### src/rtl/microwave_pkg.sv
// Shared definitions for the microwave controller digit-entry path.
//   KEY_W      : number of keypad lines (digits 0-9)
//   BCD_W      : width of one BCD digit
//   MAX_DIGITS : digits the Timer holds (ones, tens, mins)
//   TENS_MAX   : largest digit the mod-6 tens stage can hold
//   kl_state_t : key-entry FSM states
//   is_onehot / key_to_bcd : keypad pattern helpers
package microwave_pkg;

  localparam int unsigned KEY_W = 10;
  localparam int unsigned BCD_W = 4;

  localparam logic [1:0]       MAX_DIGITS = 2'd3;
  localparam logic [BCD_W-1:0] TENS_MAX   = 4'd5;

  typedef enum logic [1:0] {
    ST_IDLE     = 2'd0,
    ST_DEBOUNCE = 2'd1,
    ST_ACCEPT   = 2'd2,
    ST_RELEASE  = 2'd3
  } kl_state_t;

  function automatic logic is_onehot(input logic [KEY_W-1:0] k);
    return (k != '0) && ((k & (k - KEY_W'(1))) == '0);
  endfunction

  // Bit i maps to value i; only meaningful for a one-hot pattern.
  function automatic logic [BCD_W-1:0] key_to_bcd(input logic [KEY_W-1:0] k);
    logic [BCD_W-1:0] d;
    d = '0;
    for (int unsigned i = 0; i < KEY_W; i++) begin
      if (k[i]) d = BCD_W'(i);
    end
    return d;
  endfunction

endpackage

### src/rtl/keypad_loader_if.sv
// Serial BCD load bus between the keypad loader and the Timer.
//   data       : BCD digit presented to the Timer
//   loadn      : active-low one-cycle load strobe
//   timer_busy : Timer is counting, key entry disabled
//   entry_clr  : synchronous clear issued alongside the Timer clear
// master = keypad_loader side, slave = Timer side.
interface keypad_loader_if;
  import microwave_pkg::*;

  logic [BCD_W-1:0] data;
  logic             loadn;
  logic             timer_busy;
  logic             entry_clr;

  modport master (
    output data,
    output loadn,
    input  timer_busy,
    input  entry_clr
  );

  modport slave (
    input  data,
    input  loadn,
    output timer_busy,
    output entry_clr
  );

endinterface

### src/rtl/key_debouncer.sv
// Synchronises the raw keypad lines, waits for a stable pattern, emits a
// single accept pulse per press and then waits for a stable release.
//   clk    : system clock
//   clr    : asynchronous active-high reset
//   keys   : raw, bouncy keypad lines
//   accept : high for the one cycle the FSM sits in ST_ACCEPT
//   kcap   : pattern captured at the start of debounce (valid with accept)
module key_debouncer
  import microwave_pkg::*;
#(
  parameter int unsigned DEBOUNCE_CYCLES = 16,
  parameter int unsigned DB_W            = 5
) (
  input  logic             clk,
  input  logic             clr,
  input  logic [KEY_W-1:0] keys,
  output logic             accept,
  output logic [KEY_W-1:0] kcap
);

  localparam logic [DB_W-1:0] CNT_LAST = DB_W'(DEBOUNCE_CYCLES - 1);

  logic [KEY_W-1:0] sync1, ksync;
  logic [KEY_W-1:0] kcap_next;
  logic [DB_W-1:0]  cnt, cnt_next;
  kl_state_t        state, state_next;

  always_ff @(posedge clk or posedge clr) begin
    if (clr) begin
      sync1 <= '0;
      ksync <= '0;
      kcap  <= '0;
      cnt   <= '0;
      state <= ST_IDLE;
    end else begin
      sync1 <= keys;
      ksync <= sync1;
      kcap  <= kcap_next;
      cnt   <= cnt_next;
      state <= state_next;
    end
  end

  always_comb begin
    state_next = state;
    cnt_next   = cnt;
    kcap_next  = kcap;
    accept     = 1'b0;
    case (state)
      ST_IDLE: begin
        if (ksync != '0) begin
          kcap_next  = ksync;
          cnt_next   = '0;
          state_next = ST_DEBOUNCE;
        end
      end
      ST_DEBOUNCE: begin
        if (ksync != kcap) begin
          state_next = ST_IDLE;
        end else if (cnt == CNT_LAST) begin
          state_next = ST_ACCEPT;
        end else begin
          cnt_next = cnt + DB_W'(1);
        end
      end
      ST_ACCEPT: begin
        accept     = 1'b1;
        cnt_next   = '0;
        state_next = ST_RELEASE;
      end
      ST_RELEASE: begin
        // Any activity restarts the quiet period, so a held key never repeats.
        if (ksync != '0) begin
          cnt_next = '0;
        end else if (cnt == CNT_LAST) begin
          state_next = ST_IDLE;
        end else begin
          cnt_next = cnt + DB_W'(1);
        end
      end
      default: state_next = ST_IDLE;
    endcase
  end

endmodule

### src/rtl/keypad_loader.sv
// Keypad digit-entry front end for the microwave Timer. Debounces one-hot
// keypad presses, encodes them to BCD and shifts accepted digits into the
// Timer with a one-cycle active-low strobe, rejecting entries the Timer
// cannot hold.
//   clk       : system clock
//   clr       : asynchronous active-high reset
//   keys      : raw keypad lines, bit i = digit i
//   tmr       : Timer load bus (data, loadn out; timer_busy, entry_clr in)
//   digit_cnt : digits entered since clear, saturating at 3
//   key_err   : one-cycle pulse when a debounced press is rejected
module keypad_loader
  import microwave_pkg::*;
#(
  parameter int unsigned DEBOUNCE_CYCLES = 16,
  parameter int unsigned DB_W            = 5
) (
  input  logic             clk,
  input  logic             clr,
  input  logic [KEY_W-1:0] keys,
  keypad_loader_if.master  tmr,
  output logic [1:0]       digit_cnt,
  output logic             key_err
);

  logic             accept;
  logic [KEY_W-1:0] kcap;

  logic [BCD_W-1:0] s0, s1, s2;
  logic [BCD_W-1:0] data_q;
  logic [1:0]       cnt_q;

  logic             onehot, full, tens_bad, take, strobe;
  logic [BCD_W-1:0] d;

  key_debouncer #(
    .DEBOUNCE_CYCLES (DEBOUNCE_CYCLES),
    .DB_W            (DB_W)
  ) u_debouncer (
    .clk    (clk),
    .clr    (clr),
    .keys   (keys),
    .accept (accept),
    .kcap   (kcap)
  );

  // Decisions are combinational on the ACCEPT cycle so the strobe and the
  // digit appear in that same cycle; an async clr drops loadn at once.
  always_comb begin
    onehot   = is_onehot(kcap);
    d        = key_to_bcd(kcap);
    full     = (cnt_q == MAX_DIGITS);
    tens_bad = (cnt_q != 2'd0) && (s0 > TENS_MAX);
    key_err  = accept && (!onehot || (!tmr.timer_busy && (full || tens_bad)));
    take     = accept && onehot && !tmr.timer_busy && !full && !tens_bad;
    strobe   = take && !tmr.entry_clr;
    tmr.loadn = !strobe;
    tmr.data  = strobe ? d : data_q;
    digit_cnt = cnt_q;
  end

  always_ff @(posedge clk or posedge clr) begin
    if (clr) begin
      s0     <= '0;
      s1     <= '0;
      s2     <= '0;
      data_q <= '0;
      cnt_q  <= '0;
    end else if (tmr.entry_clr) begin
      s0     <= '0;
      s1     <= '0;
      s2     <= '0;
      data_q <= '0;
      cnt_q  <= '0;
    end else if (take) begin
      s2     <= s1;
      s1     <= s0;
      s0     <= d;
      data_q <= d;
      cnt_q  <= cnt_q + 2'd1;
    end
  end

endmodule

### src/flat_wrapper.sv
// flat-port wrapper written by rule: the top's interface ports become plain ports
module keypad_loader_flat import microwave_pkg::*;
#(
  parameter int unsigned DEBOUNCE_CYCLES = 16,
  parameter int unsigned DB_W            = 5
)
  (clk, clr, keys, digit_cnt, key_err, tmr_data, tmr_loadn, tmr_timer_busy, tmr_entry_clr);
  keypad_loader_if tmr_i ();
  input  logic clk;
  input  logic clr;
  input  logic [KEY_W-1:0] keys;
  output logic [1:0] digit_cnt;
  output logic key_err;
  output wire logic [$bits(tmr_i.data)-1:0] tmr_data;
  output wire logic [$bits(tmr_i.loadn)-1:0] tmr_loadn;
  input wire logic [$bits(tmr_i.timer_busy)-1:0] tmr_timer_busy;
  input wire logic [$bits(tmr_i.entry_clr)-1:0] tmr_entry_clr;
  assign tmr_data = tmr_i.data;
  assign tmr_loadn = tmr_i.loadn;
  assign tmr_i.timer_busy = tmr_timer_busy;
  assign tmr_i.entry_clr = tmr_entry_clr;
  keypad_loader #(.DEBOUNCE_CYCLES(DEBOUNCE_CYCLES), .DB_W(DB_W)) u_core (.clk(clk), .clr(clr), .keys(keys), .tmr(tmr_i), .digit_cnt(digit_cnt), .key_err(key_err));
endmodule
### config.mk
export PLATFORM = asap7
export DESIGN_NAME = keypad_loader_flat
export DESIGN_NICKNAME = d
export VERILOG_FILES = /design/src/rtl/microwave_pkg.sv /design/src/rtl/keypad_loader_if.sv /design/src/rtl/key_debouncer.sv /design/src/rtl/keypad_loader.sv /design/src/flat_wrapper.sv
export SDC_FILE = /design/constraint.sdc
export NUM_CORES = 1
export LEC_CHECK = 0
export ABC_CLOCK_PERIOD_IN_PS = 320
export BUFFER_PORTS_ARGS = -buffer_cell BUFx2_ASAP7_75t_R
export CAP_MARGIN = 20
export CORE_UTILIZATION = 45
export CORNER = TC
export CTS_CLUSTER_DIAMETER = 25
export CTS_CLUSTER_SIZE = 40
export DETAILED_ROUTE_END_ITERATION = 12
export PLACE_DENSITY = 0.67
export SYNTH_ARGS = -nofsm -noshare
export SYNTH_HDL_FRONTEND = slang
export SYNTH_SLANG_ARGS = --single-unit
### constraint.sdc
# times in ps, capacitances in fF
create_clock -name clk -period 320 [get_ports clk]
set_input_delay 64 -clock clk [delete_from_list [all_inputs] [get_ports clk]]
set_output_delay 64 -clock clk [all_outputs]
set_load 0.5 [all_outputs]
==> qor.csv, run 1 <==
stage;metric;value;unit
layout;syn_to_final_growth;29.2;%
placement;gp_congestion;0.529;
route;drt-pass1-iter-count;2;
clocking;cts-root-buf;BUFx2;
floorplanning;dieArea;106;um^2
min_path;worstHoldStart;keys[3];
setup_path;required;256;ps
global_routing;gr-total-overflow;0;
route;avgViaCountPerCell;5.68;
clocking;cts.sinks;43;
clocking;clock_path_buffers;2;
clocking;cts.clk_slew.worst_paths;39;ps
power;sw_frac_of_total;31.8;%
route;routed_wl;512;um
placement;dp_hpwl;377;um
logic_synthesis;ys_warn_count;1;
floorplanning;die_w;10.3;um
route;wl_per_cell;1.40;um
logic_synthesis;synth_seq_area_share;52.4;%
clocking;cts_tree;built;
clocking;cts_buffers;5;
min_path;holdCritPathClass;primary input to register;
timing;layout_min_cycle_time;404;ps
layout;nets;319;
logic_synthesis;synth_area_leaders;DFFASRHQNx1 (52%), XNOR2x2 (5.2%), INVx1 (4.5%);
floorplanning;fp-row-count;30;
global_routing;grt_max_degree;44;
setup_path;end_kind;output port;
logic_synthesis;synth_largest_area_cell;DFFASRHQNx1;
flow_run;drv_cap;0;
setup_path;cp_max_fo;6;
power;p_int;0.000218;W
timing;relSlewSlack;60.4;%
timing;period_share;126;%
route;drt_iter0_drc;62;
power;p_per_area;7950;mW/mm^2
setup_path;cp-startpoint;u_core.u_debouncer.kcap[1];
global_routing;grt_pass1_vias;1960;
route;wl_m3;280;um
power;power_frac_comb;28.0;%
power;power.leakage;29.7;nW
setup_path;worstPathArrival;340;ps
logic_synthesis;synth_cell_types;33;
run_status;failed_checks;negative setup slack;
timing;fin_ws;-83.8;ps
setup_path;crit_type;register to output port;
power;p_switching;0.000102;W
layout;n_antenna_cell;0;
run_status;status;complete, but fails checks;
setup_path;r2r-start;u_core.u_debouncer.kcap[0];
power;seqPwrFrac;43.4;%
logic_synthesis;synth_flop_cell;DFFASRHQNx1;
logic_synthesis;synthCells;200;
placement;portBuffers;21;
route;dr_total_vias;2079;
global_routing;track_usage;6.08;%
clocking;clock_latency;55;ps
timing;final.setup_skew;6.39;ps
timing;rsz0062_at_grt;yes;
logic_synthesis;yosysMostFrequentCell;DFFASRHQNx1;
global_routing;grt_pass1_wl;847;um
timing;final_hold_viol_count;0;
timing;setup_violations;6;
logic_synthesis;netlist_area;31.1;um^2
layout;utilization;60.1;%
clocking;h-tree-depth;2;
timing;final_max_slew_viol_count;0;
timing;max_freq;2.48;GHz
route;drc;0;
timing;tightestPinTransition;127;ps
layout;num-fill-cells;369;
floorplanning;ioPinCount;22;
layout;multi_input_area;12.7;um^2
floorplanning;die_h;10.3;um
power;clkPwrFrac;28.5;%
placement;dp_slack;-32.8;ps
route;wl_m4;37;um
layout;drive_gt1_share;41.2;%
power;vdd_drop_max;2810;uV
layout;regArea;16.3;um^2
logic_synthesis;syn_avg_cell_area;0.156;um^2
route;m2_length;187;um
floorplanning;coreArea;66.9;um^2
setup_path;crit_path_start_kind;register;
floorplanning;initial_core_util;46.5;%
logic_synthesis;ys_seq_elements;43;
logic_synthesis;async_flop_share;100;%
logic_synthesis;synth_common_cells;DFFASRHQNx1 (43), INVx1 (32), AND2x2 (12);
route;ant_nets;0;
route;top_layer;M5;
logic_synthesis;yosysTopAreaCellShare;52.4;%
stage by stage:
| stage | TNS, ps | power [W] | instance area [um^2] | hold slack, ps | cells |
|---|---|---|---|---|---|
| 4_1_cts | -470 | 0.000315 | 38.8 | 0.517 | 350 |
| 2_1_floorplan | -43.5 | 0.000203 | 33.0 | 46.6 | 242 |
| 6_report | -461 | 0.000320 | 40.2 | 5.31 | 366 |
| 3_3_place_gp | -131 | 0.000221 | 37.4 | 46.7 | 338 |
| 3_5_place_dp | -145 | 0.000222 | 37.4 | 47.0 | 338 |
| 5_1_grt | -532 | 0.000330 | 40.2 | 0.186 | 366 |
registers in the layout, indices dropped and copies added, names as in the netlist:
signal                    count
u_core.u_debouncer.kcap      10
u_core.s0                     4
u_core.digit_cnt              2
u_core.u_debouncer.sync1     10
u_core.u_debouncer.cnt        5
u_core.u_debouncer.ksync     10
u_core.u_debouncer.state      2
power groups by stage:
stage	Sequential, W	Combinational (W)	Clock (W)
2_1_floorplan	0.000145	0.0000580	0
3_3_place_gp	0.000143	0.0000780	0
3_5_place_dp	0.000144	0.0000782	0
4_1_cts	0.000139	0.0000830	0.0000931
5_1_grt	0.000140	0.0000938	0.0000968
6_report	0.000139	0.0000897	0.0000913
layout make-up:
| type | instances | share of cell area [%] |
|---|---|---|
| Sequential cell | 43 | 40.5 |
| Multi-Input combinational cell | 115 | 31.5 |
| Timing Repair Buffer | 64 | 13.2 |
| Tie cell | 43 | 4.68 |
| Tap cell | 60 | 4.35 |
| Inverter | 33 | 3.70 |
| Clock buffer | 7 | 1.85 |
| Clock inverter | 1 | 0.181 |
cell usage in the layout (no fill, tap or decap), drive strengths merged:
cell and n:
OAI21 4, NAND3 1, BUF 71, NOR2 5
XNOR2 10, MAJ 1, INV 34, OAI22 1
AOI22 1, AND2 13, TIEHI 43, OA222 1
AND4 10, OR2 3, AND3 7, AO21 11
AO221 1, AOI21 9, AO22 5, NAND2 9
OR3 2, DFFASRHQN 43, OA211 5, AO32 5
OA21 11
layer usage:
| metal | up-vias | GRT usage (%) |
|---|---|---|
| M7 | - | 0 |
| M6 | 0 | 0 |
| M5 | 0 | 1.36 |
| M4 | 8 | 2.28 |
| M3 | 79 | 13.3 |
| M2 | 1156 | 12.5 |
| M1 | 836 | - |
path summary, 6_finish.rpt:
check                                              endpoint  slack (ps)  cells after the start
worst max-delay path                            tmr_data[2]         -84                      7
worst min-delay path            u_core.u_debouncer.sync1[3]           5                      1
worst max register to register    u_core.u_debouncer.cnt[2]           3                      8
worst min register to register  u_core.u_debouncer.ksync[5]          42                      1
max in group asynchronous         u_core.u_debouncer.cnt[0]         242                      3
min in group asynchronous       u_core.u_debouncer.sync1[7]          44                      3
timing repair:
item                                    4_1_cts  5_1_grt
pin swaps                                     5       11
endpoints found under the setup margin        6       17
resized for setup                             8        5
hold buffers                                  0        9
setup buffers                                 4        9
hold endpoints to repair                      0        9
kinds of logic after synthesis:
group	synth area share, %
buffers and inverters	7.35
XOR/XNOR	5.15
flip-flops	52.4
AO/OA/AOI/OAI	19.5
other	0.141
adder cells (fa/ha/maj)	0.422
AND/OR/NAND/NOR	15.0
worst max-delay path, cell delays in order, from the launching register on:
cell and delay [ps]:
DFFASRHQNx1 75, AND4x2 48, AND3x1 27, OA211x2 27, AND4x2 46, AND2x4 25, AO22x2 21, BUFx3 15
Power figures use the tool's default switching activity.
==> inputs of run 2 (changes only) <==
- ABC_AREA: unset -> 1
- CTS_CLUSTER_SIZE: 40 -> unset
- SKIP_LAST_GASP: unset -> 1
==> run 2 against run 1 <==
Compared with the run above:
- the run still ends with negative setup slack unresolved
- global-route usage hardly changed
- clock power fell by 7.2%
- register-to-register slack gained 2 ps
- clock-buffer cell count down 1
- hold slack improved by 11 ps
- core utilization fell by 1.7 points
- first-iteration DRC count decreased by 42%
- critical path depth is 4 higher
- critical endpoint is now tmr_data[3]
- largest power group is now combinational logic
- highest routed layer unchanged
==> qor.csv, run 2 <==
stage;metric;value;unit
route;routed_wl;524;um
placement;portBuffers;21;
min_path;holdCritPathClass;primary input to register;
setup_path;required;256;ps
floorplanning;fp-row-count;32;
setup_path;cp-startpoint;u_core.u_debouncer.kcap[1];
logic_synthesis;synth_common_cells;INVx1 (44), DFFASRHQNx1 (43), NAND2x1 (39);
timing;rsz0062_at_grt;yes;
route;drt-pass1-iter-count;2;
floorplanning;coreArea;75.6;um^2
clocking;cts-root-buf;BUFx2;
layout;nets;361;
layout;n_antenna_cell;0;
global_routing;track_usage;6.07;%
route;wl_per_cell;1.27;um
global_routing;grt_pass1_vias;2110;
logic_synthesis;synthCells;241;
global_routing;grt_pass1_wl;903;um
power;p_per_area;14300;mW/mm^2
timing;tightestPinTransition;134;ps
timing;final_hold_viol_count;0;
layout;drive_gt1_share;34.2;%
flow_run;drv_cap;0;
run_status;status;complete, but fails checks;
logic_synthesis;synth_largest_area_cell;DFFASRHQNx1;
route;drt_iter0_drc;36;
route;avgViaCountPerCell;5.40;
timing;relSlewSlack;58.3;%
placement;gp_congestion;0.538;
timing;period_share;123;%
setup_path;crit_type;register to output port;
layout;num-fill-cells;388;
run_status;failed_checks;negative setup slack;
setup_path;path_cells;NAND2x2, NOR2x2, NAND2x2, INVx2, AOI21x1, NAND2x2, NOR2x2, NAND2x2, OAI21x1, NAND2x1, BUFx2;
layout;reg_top3;u_core.u_debouncer.kcap (10), u_core.u_debouncer.ksync (10), u_core.u_debouncer.sync1 (10);
global_routing;grt_max_degree;44;
logic_synthesis;yosysMostFrequentCell;INVx1;
setup_path;critPathMostFrequentCell;NAND2x2;
timing;setup_tns;-417;ps
floorplanning;initial_core_util;46.3;%
setup_path;reg2reg_depth;11;
layout;multi_input_area;16.3;um^2
floorplanning;die_h;10.8;um
timing;final_max_slew_viol_count;0;
timing;layout_min_cycle_time;393;ps
route;ant_nets;0;
setup_path;r2r-start;u_core.u_debouncer.kcap[1];
logic_synthesis;ys_seq_elements;43;
route;dr_total_vias;2223;
setup_path;cp_max_fo;4;
layout;regArea;16.3;um^2
logic_synthesis;synth_seq_area_share;46.6;%
setup_path;slowest_delay;82;ps
layout;layout_common_cells;INVx1 (43), DFFASRHQNx1 (43), TIEHIx1 (43), NAND2x1 (37), BUFx2 (34);
floorplanning;dieArea;117;um^2
timing;max_freq;2.55;GHz
logic_synthesis;netlist_area;35.0;um^2
min_path;worstHoldStart;keys[6];
power;vdd_drop_max;3880;uV
min_path;whs_path_depth;2;
power;power.leakage;30.4;nW
timing;fin_ws;-72.5;ps
clocking;h-tree-depth;2;
placement;dp_slack;-15.0;ps
clocking;cts_tree;built;
logic_synthesis;synth_cell_types;28;
setup_path;crit_path_start_kind;register;
route;drc;0;
setup_path;end_kind;output port;
clocking;clock_path_buffers;2;
setup_path;cp_slowest_cell;DFFASRHQNx1;
logic_synthesis;synth_flop_cell;DFFASRHQNx1;
timing;final.setup_skew;5.99;ps
logic_synthesis;synth_area_leaders;DFFASRHQNx1 (47%), NAND2x1 (9.7%), OAI21x1 (6.3%);
placement;dp_hpwl;402;um
floorplanning;ioPinCount;22;
timing;setup_violations;6;
floorplanning;die_w;10.8;um
logic_synthesis;syn_avg_cell_area;0.145;um^2
logic_synthesis;async_flop_share;100;%
clocking;cts.sinks;43;
logic_synthesis;ys_warn_count;1;
setup_path;worstPathArrival;329;ps
layout;syn_to_final_growth;26.2;%
clocking;cts.clk_slew.worst_paths;43;ps
logic_synthesis;yosysTopAreaCellShare;46.6;%
clocking;clock_latency;56;ps
global_routing;gr-total-overflow;0;
clocking;cts_buffers;5;
run 2: changes by cell type in the layout (fill, tap and decap cells not counted), sizes merged, moves of 8 or more:
cell,change
NAND2,+37
INV,+12
OAI21,+15
NOR2,+9
AND4,-8
run 2: cells by family after synthesis:
family          synth area share (%)
fa+ha+maj                      0.375
compound gates                  16.8
buf+inv                         7.00
xor+xnor                        4.58
flops                           46.6
simple gates                    24.6
other cells                    0.125
run 2: final timing paths:
check | slack [ps] | end
hold / removal | 17 | u_core.u_debouncer.sync1[6]
max in group asynchronous | 239 | u_core.u_debouncer.kcap[8]
setup reg to reg | 5 | u_core.s0[3]
setup / recovery | -73 | tmr_data[3]
hold reg to reg | 43 | u_core.u_debouncer.ksync[8]
min in group asynchronous | 42 | u_core.u_debouncer.sync1[3]
run 2: cell type report:
type,instances,area share [%]
clock buffers,6,1.22
clock inverters,2,0.429
inverters,44,4.39
multi-input cells,148,37.0
flip-flops and latches,43,36.9
well taps,64,4.23
tie cells,43,4.26
repair buffers,62,11.6
run 2: stage by stage:
step                      instance area [um^2]  power (W)  hold slack, ps  instances  util, %
after global placement                    41.7   0.000536            46.6        386     55.2
after detailed placement                  41.7   0.000538            46.9        386     55.2
after CTS                                 43.4   0.000629            14.8        406     57.4
final                                     44.2   0.000633            16.6        412     58.4
after floorplan                           36.8   0.000476            46.6        283        -
after global routing                      44.2   0.000660            11.3        412     58.4
run 2: worst max-delay path, delay by kind of cell (launching register included):
family | cells | cell delay [ps]
DFF | 1 | 82
and+or+nand+nor | 7 | 127
AOI/OAI and AO/OA | 2 | 34
buffers and inverters | 2 | 29
run 2: repair_timing:
action	CTS	global route
gates resized for setup	1	5
setup buffers	2	6
pin swaps	5	13
setup endpoints to repair	6	12
hold buffers	10	0
hold endpoints to repair	10	0
run 2: per-layer routing:
metal	wire length (um)	up-vias	track usage, %	part of all wire (%)
M6	0	0	0	0
M4	33	9	2.32	6.3
M2	208	1234	13.3	40
M3	273	66	12.5	52
M7	0	-	0	0
M1	-	914	-	-
M5	8	0	1.48	1.5
run 2: report_power, final:
group / leakage [nW] / internal, W / switching (W)
logic: 22.3 / 0.000162 / 0.000178
clock network: 0.810 / 0.0000301 / 0.0000547
registers: 7.35 / 0.000173 / 0.0000355
==> inputs of run 3 (changes only) <==
- CTS_BUF_LIST: unset -> BUFx4_ASAP7_75t_R BUFx8_ASAP7_75t_R BUFx16f_ASAP7_75t_R
==> run 3 against run 2 <==
Compared with the run above:
- the flow still finishes with violations (negative setup slack)
- clock power grew 15%
- clock-buffer cell count is the same
- global-route usage is essentially flat
- flip-flop and latch count is the same
- die area is the same
- hold slack lost 13 ps
- total power grew 1.6%
- wire length grew 0.38%
- clock skew shrank 1.9 ps
- critical endpoint unchanged
- largest power group unchanged
==> qor.csv, run 3 (synthesized netlist as in run 2, its figures left out) <==
stage;metric;value;unit
power;power;0.000643;W
timing;max_freq;2.56;GHz
route;avgViaCountPerCell;5.40;
placement;gp_congestion;0.538;
layout;num-fill-cells;395;
power;power_frac_comb;52.2;%
power;p_int;0.000375;W
global_routing;gr-total-overflow;0;
global_routing;m4_usage;2.42;%
power;p_per_area;14600;mW/mm^2
power;vdd_drop_max;3680;uV
route;dr_total_vias;2196;
timing;final_hold_viol_count;0;
timing;final_max_slew_viol_count;0;
route;drt_iter0_drc;45;
layout;syn_to_final_growth;25.5;%
timing;holdWs;3.18;ps
clocking;cts_tree;built;
floorplanning;die_h;10.8;um
power;p_switching;0.000268;W
floorplanning;coreArea;75.6;um^2
route;ant_nets;0;
global_routing;globalRoute.busiestLayer;M2;
setup_path;required;256;ps
clocking;clock_latency;58;ps
setup_path;crit_path_start_kind;register;
setup_path;cp_max_fo;4;
timing;rsz0062_at_grt;yes;
layout;n_antenna_cell;0;
timing;period_share;122;%
route;drt-pass1-iter-count;2;
placement;place_area;41.7;um^2
timing;relSlewSlack;58.4;%
power;clkPwrFrac;15.2;%
timing;tightestPinTransition;133;ps
setup_path;path_cells;NAND2x2, NOR2x2, NAND2x2, INVx2, AOI21x1, NAND2x2, NOR2x2, NAND2x2, OAI21x1, NAND2x1, BUFx2;
setup_path;slowest_delay;77;ps
clocking;h-tree-depth;2;
timing;setup_violations;6;
floorplanning;dieArea;117;um^2
clocking;clock_path_buffers;2;
timing;final.setup_skew;4.08;ps
timing;fin_ws;-70.2;ps
global_routing;grt_pass1_wl;894;um
placement;dp_slack;-15.0;ps
placement;portBuffers;21;
layout;reg_top3;u_core.u_debouncer.kcap (10), u_core.u_debouncer.ksync (10), u_core.u_debouncer.sync1 (10);
global_routing;grt_max_degree;44;
route;wl_per_cell;1.29;um
min_path;holdCritPathClass;primary input to register;
flow_run;drv_cap;0;
power;seqPwrFrac;32.6;%
setup_path;crit_type;register to output port;
setup_path;end_kind;output port;
global_routing;use_m3;12.3;%
floorplanning;initial_core_util;46.3;%
setup_path;cp_slowest_cell;DFFASRHQNx1;
layout;stdcell_area;43.9;um^2
clocking;cts.sinks;43;
timing;layout_min_cycle_time;390;ps
floorplanning;fp-row-count;32;
clocking;cts-root-buf;BUFx4;
clocking;cts_buffers;5;
global_routing;track_usage;6.04;%
clocking;cts.clk_slew.worst_paths;26;ps
layout;layout_common_cells;INVx1 (43), DFFASRHQNx1 (43), TIEHIx1 (43), NAND2x1 (37), BUFx3 (30);
power;power.leakage;30.3;nW
setup_path;critPathMostFrequentCell;NAND2x2;
power;sw_frac_of_total;41.6;%
setup_path;worstPathArrival;326;ps
global_routing;use_m2;13.2;%
layout;drive_gt1_share;33.2;%
route;drc;0;
floorplanning;ioPinCount;22;
run_status;failed_checks;negative setup slack;
route;routed_wl;526;um
layout;nets;356;
placement;dp_hpwl;402;um
floorplanning;die_w;10.8;um
global_routing;grt_pass1_vias;2092;
run_status;status;complete, but fails checks;
run 3: final timing paths:
kind	from	to	slack, ps	cells after the start
setup reg to reg	u_core.u_debouncer.kcap[1]	u_core.s0[3]	9	11
hold / removal	keys[0]	u_core.u_debouncer.sync1[0]	3	1
setup / recovery	u_core.u_debouncer.kcap[1]	tmr_data[3]	-70	11
min in group asynchronous	clr	u_core.u_debouncer.sync1[2]	43	3
hold reg to reg	u_core.u_debouncer.sync1[8]	u_core.u_debouncer.ksync[8]	45	1
max in group asynchronous	clr	u_core.u_debouncer.kcap[8]	240	3
run 3: cell type report:
class	instances	area, um^2	area share, %
Tie cell	43	1.88	4.28
Clock buffer	6	0.685	1.56
Inverter	44	1.94	4.41
Timing Repair Buffer	57	4.74	10.8
Tap cell	64	1.87	4.25
Clock inverter	2	0.190	0.431
Multi-Input combinational cell	148	16.3	37.2
Sequential cell	43	16.3	37.1
run 3: repair_timing:
| item | in CTS | in global routing |
|---|---|---|
| hold endpoints to repair | 0 | 6 |
| gates resized for setup | 1 | 5 |
| hold buffers | 0 | 6 |
| gates cloned | 0 | 0 |
| setup buffers | 1 | 6 |
| setup endpoints to repair | 6 | 12 |
| pin swaps | 5 | 13 |
run 3: worst max-delay path: cells and delay by family (launching register included):
kind	cells	cell delay (ps)
flip-flops	1	77
AO/OA/AOI/OAI	2	34
buffers and inverters	2	29
AND/OR/NAND/NOR	7	127
run 3: routing by layer:
metal  vias up  wire length (um)
M1         904                 -
M3          64               274
M2        1219               208
M5           0                 9
M4           9                35
M6           0                 0
M7           -                 0
run 3: power groups by stage:
stage / combinational (W) / clock [W] / sequential [W]
2_1_floorplan: 0.000258 / 0 / 0.000218
3_3_place_gp: 0.000321 / 0 / 0.000214
3_5_place_dp: 0.000323 / 0 / 0.000215
4_1_cts: 0.000327 / 0.000101 / 0.000210
5_1_grt: 0.000353 / 0.000104 / 0.000212
6_report: 0.000335 / 0.0000976 / 0.000210
run 3: through the flow:
| step | std cells | util (%) | setup TNS (ps) |
|---|---|---|---|
| finish | 407 | 58.1 | -402 |
| global route | 407 | 58.1 | -499 |
| CTS | 395 | 56.6 | -422 |
| detailed placement | 386 | 55.2 | -65.7 |
| global placement | 386 | 55.2 | -47.1 |
| floorplan | 283 | - | 0 |
